## config.mk

```make
export PLATFORM = asap7
export DESIGN_NAME = uart_rx_fifo
export DESIGN_NICKNAME = d
export VERILOG_FILES = /design/src/rtl/uart_rx_fifo.sv
export SDC_FILE = /design/constraint.sdc
export NUM_CORES = 1
export LEC_CHECK = 0
export BUFFER_PORTS_ARGS = -buffer_cell BUFx2_ASAP7_75t_R
export CAP_MARGIN = 5
export CORE_UTILIZATION = 57
export CORNER = WC
export CTS_CLUSTER_SIZE = 8
export DETAILED_ROUTE_END_ITERATION = 8
export PLACE_DENSITY_LB_ADDON = 0.25
export SYNTH_ARGS = -nofsm -noshare
export SYNTH_HDL_FRONTEND = slang
export SYNTH_SLANG_ARGS = --single-unit
```

## constraint.sdc

```tcl
# times in ps, capacitances in fF
create_clock -name i_clk -period 740 [get_ports i_clk]
set_clock_uncertainty 15 [all_clocks]
set_input_delay 111 -clock i_clk [delete_from_list [all_inputs] [get_ports i_clk]]
set_output_delay 111 -clock i_clk [all_outputs]
set_load 1 [all_outputs]
```

## src/rtl/uart_rx_fifo.sv

```systemverilog
// 8N1 serial receiver with a small output FIFO and a valid/ready interface.
// Reports framing errors (low stop bit) and overruns (byte arriving while full).
module uart_rx_fifo #(
  parameter int BAUD_DIV = 416,
  parameter int DEPTH    = 4
) (
  input  logic       i_clk,
  input  logic       i_rst_n,
  input  logic       i_rx,
  output logic       o_valid,
  output logic [7:0] o_data,
  input  logic       i_ready,
  output logic       o_frame_err,
  output logic       o_overrun,
  output logic       o_busy
);

  localparam int CNT_W = $clog2(BAUD_DIV);
  localparam int AW    = $clog2(DEPTH);
  localparam logic [CNT_W-1:0] HALF_M1 = CNT_W'(BAUD_DIV / 2 - 1);
  localparam logic [CNT_W-1:0] FULL_M1 = CNT_W'(BAUD_DIV - 1);

  typedef enum logic [2:0] {S_IDLE, S_START, S_DATA, S_STOP, S_BREAK} state_t;

  state_t           r_state, w_state_nxt;
  logic             r_sync1, r_rx_s, r_rx_prev;
  logic [CNT_W-1:0] r_cnt;
  logic [2:0]       r_bit;
  logic [7:0]       r_shift;
  logic [7:0]       r_mem [DEPTH];
  logic [AW:0]      r_wr, r_rd;
  logic             r_valid, r_ferr, r_ovr;
  logic [7:0]       r_data;

  logic             w_fall, w_tick;
  logic             w_load_half, w_load_full, w_shift, w_push, w_ferr;
  logic             w_full, w_pop, w_wr_en, w_ovr;
  logic [AW:0]      w_wr_nxt, w_rd_nxt;
  logic [7:0]       w_head_nxt;

  // i_rx is asynchronous; r_rx_prev feeds the falling-edge detector
  always_ff @(posedge i_clk or negedge i_rst_n) begin
    if (!i_rst_n) begin
      r_sync1   <= 1'b1;
      r_rx_s    <= 1'b1;
      r_rx_prev <= 1'b1;
    end else begin
      r_sync1   <= i_rx;
      r_rx_s    <= r_sync1;
      r_rx_prev <= r_rx_s;
    end
  end

  assign w_fall = r_rx_prev & ~r_rx_s;
  assign w_tick = (r_cnt == '0);

  always_ff @(posedge i_clk or negedge i_rst_n) begin
    if (!i_rst_n) r_state <= S_IDLE;
    else          r_state <= w_state_nxt;
  end

  always_comb begin
    w_state_nxt = r_state;
    w_load_half = 1'b0;
    w_load_full = 1'b0;
    w_shift     = 1'b0;
    w_push      = 1'b0;
    w_ferr      = 1'b0;
    case (r_state)
      S_IDLE:  if (w_fall) begin
                 w_state_nxt = S_START;
                 w_load_half = 1'b1;
               end
      S_START: if (w_tick) begin
                 if (r_rx_s) w_state_nxt = S_IDLE;
                 else begin
                   w_state_nxt = S_DATA;
                   w_load_full = 1'b1;
                 end
               end
      S_DATA:  if (w_tick) begin
                 w_shift     = 1'b1;
                 w_load_full = 1'b1;
                 if (r_bit == 3'd7) w_state_nxt = S_STOP;
               end
      S_STOP:  if (w_tick) begin
                 if (r_rx_s) begin
                   w_push      = 1'b1;
                   w_state_nxt = S_IDLE;
                 end else begin
                   w_ferr      = 1'b1;
                   w_state_nxt = S_BREAK;
                 end
               end
      S_BREAK: if (r_rx_s) w_state_nxt = S_IDLE;
      default: w_state_nxt = S_IDLE;
    endcase
  end

  // Half-bit load on the start edge puts every later sample mid-bit
  always_ff @(posedge i_clk or negedge i_rst_n) begin
    if (!i_rst_n) begin
      r_cnt <= '0;
      r_bit <= 3'd0;
    end else begin
      if (w_load_half)      r_cnt <= HALF_M1;
      else if (w_load_full) r_cnt <= FULL_M1;
      else if (!w_tick)     r_cnt <= r_cnt - CNT_W'(1);
      if (w_shift)          r_bit <= r_bit + 3'd1;
    end
  end

  always_ff @(posedge i_clk) begin
    if (w_shift) r_shift <= {r_rx_s, r_shift[7:1]};
    if (w_wr_en) r_mem[r_wr[AW-1:0]] <= r_shift;
  end

  assign w_full   = (r_wr[AW] != r_rd[AW]) && (r_wr[AW-1:0] == r_rd[AW-1:0]);
  assign w_pop    = r_valid & i_ready;
  assign w_wr_en  = w_push & (~w_full | w_pop);
  assign w_ovr    = w_push & w_full & ~w_pop;
  assign w_wr_nxt = r_wr + (AW+1)'(w_wr_en);
  assign w_rd_nxt = r_rd + (AW+1)'(w_pop);

  // A byte written this cycle that becomes the head bypasses the memory
  assign w_head_nxt = (w_wr_en && (w_rd_nxt[AW-1:0] == r_wr[AW-1:0]))
                      ? r_shift : r_mem[w_rd_nxt[AW-1:0]];

  always_ff @(posedge i_clk or negedge i_rst_n) begin
    if (!i_rst_n) begin
      r_wr    <= '0;
      r_rd    <= '0;
      r_valid <= 1'b0;
      r_data  <= 8'h00;
      r_ferr  <= 1'b0;
      r_ovr   <= 1'b0;
    end else begin
      r_wr    <= w_wr_nxt;
      r_rd    <= w_rd_nxt;
      r_valid <= (w_wr_nxt != w_rd_nxt);
      if (w_wr_nxt != w_rd_nxt) r_data <= w_head_nxt;
      r_ferr  <= w_ferr;
      r_ovr   <= w_ovr;
    end
  end

  assign o_valid     = r_valid;
  assign o_data      = r_data;
  assign o_frame_err = r_ferr;
  assign o_overrun   = r_ovr;
  assign o_busy      = (r_state != S_IDLE);

endmodule

```

==> flow_metrics.tcl, run 1 <==
set metrics [dict create \
    status "completed" \
    tns_ps 0 \
    portBuffers 15 \
    final_common_cell "AND2x2" \
    gr-usage-all-layers 0.0844 \
    p_seq_frac 0.397 \
    path_max_fanout 12 \
    drt_wl_total_microns 904 \
    leakage_nw 688 \
    mostFrequentLayoutCells "AND2x2, AOI21x1, DFFHQNx1" \
    rsz0062_at_grt "no" \
    holdWs_ps 11.5 \
    grt_pass1_wl_mm 1.49 \
    worstPathRequired_ps 789 \
    maxCapViolCount 0 \
    clockBufferDepth 2 \
    post-route-min-period_ps 666 \
    p_comb_frac 0.416 \
    ys.flop_type "DFFHQNx1" \
    synth.top_cell.area_share 0.242 \
    nets 428 \
    grt_max_degree 20 \
    finalMaxSlewViolations 0 \
    drtIter0Drc 94 \
    swShare 0.364 \
    layout-drive-gt1-share 0.340 \
    gr-total-overflow 0 \
    clock_latency_ps 100 \
    fin_crit_sh 0.900 \
    vias 3391 \
    cp.arrival_ps 715 \
    ant_nets 0 \
    final-setup-viol-count 0 \
    area_growth_pct 10.1 \
    ys_types 34 \
    drt-pass1-iter-count 4 \
    stdcell_area_sq_um 60.3 \
    dp.final_hpwl_microns 672 \
    switchingPower_mw 0.122 \
    fmax_ghz 1.50 \
    place_area_sq_um 58.4 \
    ir_drop_uv 3060 \
    drc 0 \
    grt_pass1_vias 3029 \
    gp_congestion 0.549 \
    power_mw 0.337 \
    crit_type "reg -> reg" \
    syn_inst 374 \
    cts_buffers 9 \
    ctsResizeCount 0 \
    relSlewSlack 0.541 \
    cts_max_level 3 \
    via_per_inst 6.77 \
    hold_viol_final 0 \
    coreArea_sq_um 95.0 \
    cts_sinks 75 \
    start_kind "flip-flop" \
    hold_buffers 1 \
    cts_setup_buffers 0 \
    wl_per_cell_microns 1.80 \
    die-area_sq_um 139 \
    p_int_mw 0.214 \
    syn_area_sq_um 54.8 \
    powerDensity_mw_per_mm2 5590 \
    start_util 0.577 \
    rows 36 \
    worstHoldPathType "in -> reg" \
    endpoint_kind "flip-flop" \
    synthTopCellsByArea "DFFASRHQNx1, DFFHQNx1, AND2x2" \
    seq_area_frac_synth 0.455 \
    clkPwrFrac 0.187 \
    antenna_cells 0 \
    pre_cts_ws_ps 88.0 \
    synth-seq-cells 75 \
    cts_tree "done" \
    synth_area_leader_cell "DFFASRHQNx1" \
    die_h_microns 11.8 \
    cts_root_buf "BUFx2" \
    async_flop_share 0.467 \
    yosys_warnings 1 \
    chipWidth_microns 11.8 \
    postSynthAreaPerCell_sq_um 0.146 \
    fin_ws_ps 73.8 \
    io_pins 16 \
    path_clk_slew_ps 59 \
    tightest_slew_ps 147 \
]
==> path summary, 6_finish.rpt <==
path,endpoint,depth (start not counted),slack [ps],from
min reg2reg,r_rx_s,1,50,r_sync1
min,r_sync1,2,11,i_rx
min in group asynchronous,r_cnt[5],2,24,i_rst_n
max,o_data[6],8,74,r_state[0]
max in group asynchronous,r_rd[1],3,542,i_rst_n
max reg2reg,o_data[6],8,74,r_state[0]
==> cell families (layout without fill, tap and decap cells) <==
logic type,after synthesis,after routing,share of synthesized area
DFF,75,75,0.455
xor gates and xnor gates,20,20,0.0591
and+or+nand+nor,145,145,0.258
other,1,35,0.000799
AOI/OAI and AO/OA,88,88,0.177
buffers and inverters,45,66,0.0500
==> routing by layer <==
layer,up-vias,track usage,wire [microns]
M3,171,0.148,411
M7,-,0,0
M1,1330,-,-
M4,21,0.0241,81
M6,0,0,0
M2,1869,0.224,396
M5,0,0.0220,15
==> Yosys cell counts, types with 2 or more instances <==
master       count
AND5x1           2
INVx3            2
AND4x1           8
BUFx2           12
AO21x1          19
OAI21x1         10
DFFASRHQNx1     35
XOR2x2           5
AND2x2          60
OR4x1            3
NAND2x1         12
NAND3x1          2
INVx2            4
OA211x2         11
AND3x4           4
AND5x2           2
XNOR2x2         13
OA21x2           4
NOR2x1           2
AND3x1          20
DFFHQNx1        40
XNOR2x1          2
OR3x1           25
AOI21x1         42
INVx1           24
BUFx6f           3
==> final cells by class <==
cell class                      count  area [sq um]
Fill cell                         504          34.7
Multi-Input combinational cell    253          27.1
Sequential cell                    75          24.9
Tap cell                           72          2.10
Clock buffer                       14          1.60
Tie cell                           35          1.53
Timing Repair Buffer               20          1.46
Inverter                           30          1.43
Clock inverter                      2         0.175
==> flip-flops by register name, indices dropped and copies added (netlist names) <==
| signal | cells |
|---|---|
| r_rx_prev | 1 |
| r_mem | 32 |
| r_sync1 | 1 |
| r_state | 3 |
| r_bit | 3 |
| o_valid | 1 |
| r_rd | 3 |
| r_cnt | 9 |
| r_rx_s | 1 |
| o_frame_err | 1 |
| r_wr | 3 |
| r_shift | 8 |
| o_overrun | 1 |
| o_data | 8 |
==> worst max-delay path: stages (launching register included) <==
cell and delay (ps):
DFFASRHQNx1 150, INVx3 36, AND4x1 77, AND3x4 55, AND3x2 76, XNOR2x1 49, OR3x1 67, NOR2x2 66
OAI21x1 33
==> per-stage QoR <==
stage                     utilization  cells
after global routing            0.635    501
after floorplan                     -    408
after global placement          0.614    483
final                           0.635    501
after CTS                       0.634    500
after detailed placement        0.614    483
==> power by group through the flow <==
stage / Combinational, mW / Clock [mW] / Sequential [mW]
final: 0.140 / 0.0630 / 0.134
after global routing: 0.147 / 0.0664 / 0.135
after CTS: 0.140 / 0.0633 / 0.134
after detailed placement: 0.139 / 0 / 0.137
after global placement: 0.138 / 0 / 0.137
after floorplan: 0.133 / 0 / 0.132
Note: power is estimated with default switching activity, not from simulation.
==> run 2, diff against run 1 <==
Settings changed: BUFFER_PORTS_ARGS -buffer_cell BUFx2_ASAP7_75t_R to not set, DONT_BUFFER_PORTS set to 1.
Clock period 740 ps to 780 ps, I/O delays scaled along.
==> run 2 against run 1 <==
Compared with the run above: sequential share of layout area rose by 1.2 points; fmax is essentially flat; critical endpoint unchanged; setup slack improved by 40 ps; global-route usage rose by 0.40 points; cell area down 2.7%; final cell count down 3.0%; via count fell by 0.77%; sequential cell count is the same; sequential power fell by 5%; power decreased by 11%; routed wire length increased by 4.4%; combinational power is 8% lower.
==> flow_metrics.tcl, run 2 (synthesized netlist as in run 1, its figures left out) <==
set metrics [dict create \
    tightest_slew_ps 239 \
    cp.arrival_ps 714 \
    finalMaxSlewViolations 0 \
    path_max_fanout 12 \
    reg2reg_setup_slack_ps 114 \
    drc 0 \
    final_common_cell "AND2x2" \
    worstPathRequired_ps 828 \
    rsz0062_at_grt "no" \
    gr-usage-all-layers 0.0885 \
    layout-drive-gt1-share 0.316 \
    via_per_inst 6.92 \
    instances_no_fill 486 \
    drt-pass1-iter-count 3 \
    start_util 0.577 \
    powerDensity_mw_per_mm2 5130 \
    antenna_cells 0 \
    path_clk_slew_ps 60 \
    rr_worst_depth 8 \
    path_cells "AND4x1 > AND5x2 > AND3x4 > AND3x2 > XNOR2x1 > OR3x1 > NOR2x2 > OAI21x1" \
    grt_pass1_vias 3056 \
    ant_nets 0 \
    dp_cells 467 \
    status "completed" \
    largest_reg_flops 32 \
    clockBufferDepth 2 \
    cts_sinks 75 \
    relSlewSlack 0.254 \
    ctsResizeCount 0 \
    cts_root_buf "BUFx2" \
    final-setup-viol-count 0 \
    grt_pass1_wl_mm 1.54 \
    io_pins 16 \
    nets 413 \
    crit_type "reg -> reg" \
    pre_cts_ws_ps 132 \
    grt_max_degree 36 \
    hold_depth 2 \
    gr-total-overflow 0 \
    crit_slowest_cell "DFFASRHQNx1" \
    hold_viol_final 0 \
    cts_max_level 3 \
    nFillCells 488 \
    vias 3365 \
    chipWidth_microns 11.8 \
    cts_tree "done" \
    crit_end "o_data[6]" \
    holdWs_ps 17.7 \
    mostFrequentLayoutCells "AND2x2, AOI21x1, DFFHQNx1" \
    endpoint_kind "flip-flop" \
    crit_path_max_incr_delay_ps 131 \
    worstReg2RegStart "r_cnt[1]" \
    r2r_end "o_data[6]" \
    gp_congestion 0.569 \
    fmax_ghz 1.50 \
    cts_buffers 9 \
    fin_crit_sh 0.854 \
    coreArea_sq_um 95.0 \
    portBuffers 0 \
    wl_per_cell_microns 1.94 \
    die_h_microns 11.8 \
    maxCapViolCount 0 \
    tns_ps 0 \
    drt_wl_total_microns 944 \
    worstHoldPathType "in -> reg" \
    drtIter0Drc 122 \
    ir_drop_uv 2700 \
    die-area_sq_um 139 \
    dp.final_hpwl_microns 685 \
    rows 36 \
    area_growth_pct 7.08 \
    fin_ws_ps 114 \
    leakage_nw 658 \
    critPathLaunch "r_cnt[1]" \
    clock_latency_ps 99 \
    start_kind "flip-flop" \
    post-route-min-period_ps 666 \
]
run 2: how the worst min path moves through the flow:
stage / start / end / slack, ps
2_1_floorplan: r_sync1 / r_rx_s / 52
3_3_place_gp: r_sync1 / r_rx_s / 53
3_5_place_dp: r_sync1 / r_rx_s / 54
4_1_cts: i_rx / r_sync1 / 14
5_1_grt: i_rx / r_sync1 / 7
6_report: i_rx / r_sync1 / 18
run 2: final cells by class:
| type | count | area, sq um | area share |
|---|---|---|---|
| Clock buffer | 12 | 0.919 | 0.0157 |
| Inverter | 30 | 1.43 | 0.0244 |
| Tap cell | 72 | 2.10 | 0.0358 |
| Timing Repair Buffer | 5 | 0.365 | 0.00621 |
| Tie cell | 35 | 1.53 | 0.0261 |
| Sequential cell | 75 | 24.9 | 0.425 |
| Clock inverter | 4 | 0.321 | 0.00547 |
| Multi-Input combinational cell | 253 | 27.1 | 0.461 |
run 2: per-stage QoR:
step	utilization	total power [mW]	cell area (sq um)
floorplan	-	0.251	56.3
global placement	0.602	0.255	57.2
detailed placement	0.602	0.257	57.2
CTS	0.617	0.301	58.7
global route	0.617	0.312	58.7
finish	0.617	0.301	58.7
run 2: per-layer routing:
metal	wire length, microns	vias up	track usage
M7	0	-	0
M6	0	0	0
M5	17	0	0.0256
M4	74	17	0.0198
M3	441	158	0.164
M2	411	1891	0.227
M1	-	1299	-
run 2: power breakdown:
group,internal [mW],leakage (nW),switching [mW]
Clock,0.0148,17.2,0.0307
Sequential,0.108,220,0.0184
Combinational,0.0616,421,0.0665
Total,0.185,658,0.116
run 2: worst max-delay path: cells and delay by family (launching register included):
| family | cells | cell delay [ps] |
|---|---|---|
| AND/OR/NAND/NOR | 6 | 397 |
| flip-flops | 1 | 131 |
| XOR/XNOR | 1 | 49 |
| AO/OA/AOI/OAI | 1 | 32 |
run 2: timing repair:
item,CTS,global route
hold buffers,3,0
hold endpoints to repair,36,0
setup buffers,0,0
setup endpoints to repair,0,0
==> run 3, diff against run 2 <==
Settings changed: ABC_AREA set to 1.
==> run 3 against run 2 <==
Compared with the run above: fmax fell by 0.12%; via count rose by 6.6%; first-iteration DRC count down 59%; non-clock buffer count rose by 1; largest power group unchanged; utilization is 0.59 points higher; sequential power decreased by 6%; setup slack lost 0.83 ps; largest cell class unchanged.
==> flow_metrics.tcl, run 3 <==
set metrics [dict create \
    status "completed" \
    vias 3587 \
    instances_no_fill 549 \
    largest_reg_flops 32 \
    mostFrequentLayoutCells "AO21x1, NOR2x1, INVx1" \
    critPathMostFrequentCell "NAND2x2" \
    cts_max_level 3 \
    drt-pass1-iter-count 4 \
    gp_congestion 0.564 \
    cts_buffers 9 \
    yosys_warnings 1 \
    switchingPower_mw 0.130 \
    wl_per_cell_microns 1.68 \
    rows 37 \
    via_per_inst 6.53 \
    p_seq_frac 0.361 \
    ctsResizeCount 0 \
    postSynthAreaPerCell_sq_um 0.136 \
    seq_area_frac_synth 0.421 \
    hold_viol_final 0 \
    finalMaxSlewViolations 0 \
    tightest_slew_ps 276 \
    final-setup-viol-count 0 \
    ys.flop_type "DFFHQNx1" \
    drt_wl_total_microns 921 \
    yosysMostFrequentCell "AO21x1" \
    portBuffers 0 \
    place_area_sq_um 61.5 \
    crit_slowest_cell "DFFASRHQNx1" \
    swShare 0.395 \
    die-area_sq_um 149 \
    pre_cts_ws_ps 119 \
    p_comb_frac 0.478 \
    powerDensity_mw_per_mm2 5230 \
    nets 474 \
    crit_path_max_incr_delay_ps 164 \
    final_common_cell "AO21x1" \
    cp.arrival_ps 721 \
    path_clk_slew_ps 56 \
    gr-total-overflow 0 \
    crit_type "reg -> reg" \
    cts_root_buf "BUFx2" \
    start_util 0.584 \
    synth_area_leader_cell "DFFASRHQNx1" \
    post-route-min-period_ps 667 \
    path_max_fanout 16 \
    holdWs_ps 22.6 \
    cts_setup_buffers 0 \
    start_kind "flip-flop" \
    synthTopCellsByArea "DFFASRHQNx1, DFFHQNx1, AO21x1" \
    clkPwrFrac 0.161 \
    worstPathRequired_ps 835 \
    power_mw 0.330 \
    grt_pass1_wl_mm 1.55 \
    fin_crit_sh 0.855 \
    cts_tree "done" \
    ys_types 33 \
    dp_cells 530 \
    synth-seq-cells 75 \
    io_pins 16 \
    tns_ps 0 \
    maxCapViolCount 0 \
    chipWidth_microns 12.2 \
    die_h_microns 12.2 \
    cts_sinks 75 \
    synth_common_cells "AO21x1, NOR2x1, INVx1, NAND2x1, DFFHQNx1" \
    antenna_cells 0 \
    grt_max_degree 36 \
    drc 0 \
    endpoint_kind "flip-flop" \
    clockBufferDepth 2 \
    grt_pass1_vias 3315 \
    fin_ws_ps 113 \
    synth.top_cell.area_share 0.224 \
    leakage_nw 642 \
    rsz0062_at_grt "no" \
    relSlewSlack 0.138 \
    coreArea_sq_um 101 \
    area_growth_pct 6.72 \
    clock_latency_ps 98 \
    stdcell_area_sq_um 63.2 \
    worstHoldPathType "in -> reg" \
    p_int_mw 0.199 \
    nFillCells 557 \
    syn_inst 434 \
    syn_area_sq_um 59.2 \
    gr-usage-all-layers 0.0808 \
    dp.final_hpwl_microns 692 \
    fmax_ghz 1.50 \
    ir_drop_uv 2160 \
    path_cells "XOR2x2 > NOR2x2 > NAND2x2 > NAND3x2 > OR3x1 > NOR2x1 > AOI21x1 > OAI21x1 > NAND2x2" \
    drtIter0Drc 50 \
    ant_nets 0 \
    layout-drive-gt1-share 0.200 \
    final_core_util 0.623 \
    async_flop_share 0.467 \
]
## run 3: cell count changes after synthesis, sizes merged, moves of 24 or more
cell | before | now
NOR2 | 3 | 62
AND2 | 61 | 6
INV | 30 | 54
AOI21 | 42 | 16
NAND2 | 12 | 51
AO21 | 19 | 62
## run 3: critical path, delay by kind of cell, from the launching register on
family	cells	cell delay (ps)
XOR/XNOR	1	74
AND/OR/NAND/NOR	6	307
AO/OA/AOI/OAI	2	71
flip-flops	1	164
## run 3: layout make-up
cell class,instances,area [sq um],share of cell area
Multi-Input combinational cell,289,30.2,0.477
Clock inverter,3,0.219,0.00346
Inverter,54,2.48,0.0392
Tie cell,35,1.53,0.0242
Clock buffer,13,1.31,0.0208
Sequential cell,75,24.9,0.394
Tap cell,74,2.16,0.0341
Timing Repair Buffer,6,0.437,0.00692
## run 3: routing by layer
| metal | GRT usage | routed length, microns |
|---|---|---|
| M2 | 0.188 | 376 |
| M3 | 0.156 | 444 |
| M4 | 0.0267 | 78 |
| M5 | 0.0276 | 21 |
| M6 | 0 | 0 |
| M7 | 0 | 0 |
## run 3: power groups by stage
stage | sequential [mW] | combinational [mW] | clock [mW]
global route | 0.120 | 0.166 | 0.0572
floorplan | 0.121 | 0.144 | 0
detailed placement | 0.122 | 0.157 | 0
finish | 0.119 | 0.158 | 0.0533
CTS | 0.119 | 0.159 | 0.0539
global placement | 0.122 | 0.155 | 0
## run 3: logic make-up (layout without fill, tap and decap cells)
group | count (synthesis) | count (layout) | share of synthesized area
other | 1 | 35 | 0.000738
AOI/OAI and AO/OA | 120 | 120 | 0.201
DFF | 75 | 75 | 0.421
buffers and inverters | 69 | 76 | 0.0694
xor gates and xnor gates | 17 | 17 | 0.0468
and+or+nand+nor | 152 | 152 | 0.261
## run 3: path summary, 6_finish.rpt
path	from	endpoint	slack [ps]	cells after the start
max	r_wr[1]	o_data[3]	113	9
min	i_rx	r_sync1	23	2
max reg2reg	r_wr[1]	o_data[3]	113	9
min reg2reg	r_sync1	r_rx_s	55	1
max in group asynchronous	i_rst_n	r_rx_s	596	1
min in group asynchronous	i_rst_n	r_bit[1]	40	1
## run 3: timing repair
action	in CTS	in global routing
hold endpoints to repair	36	0
setup endpoints to repair	0	0
hold buffers	3	0
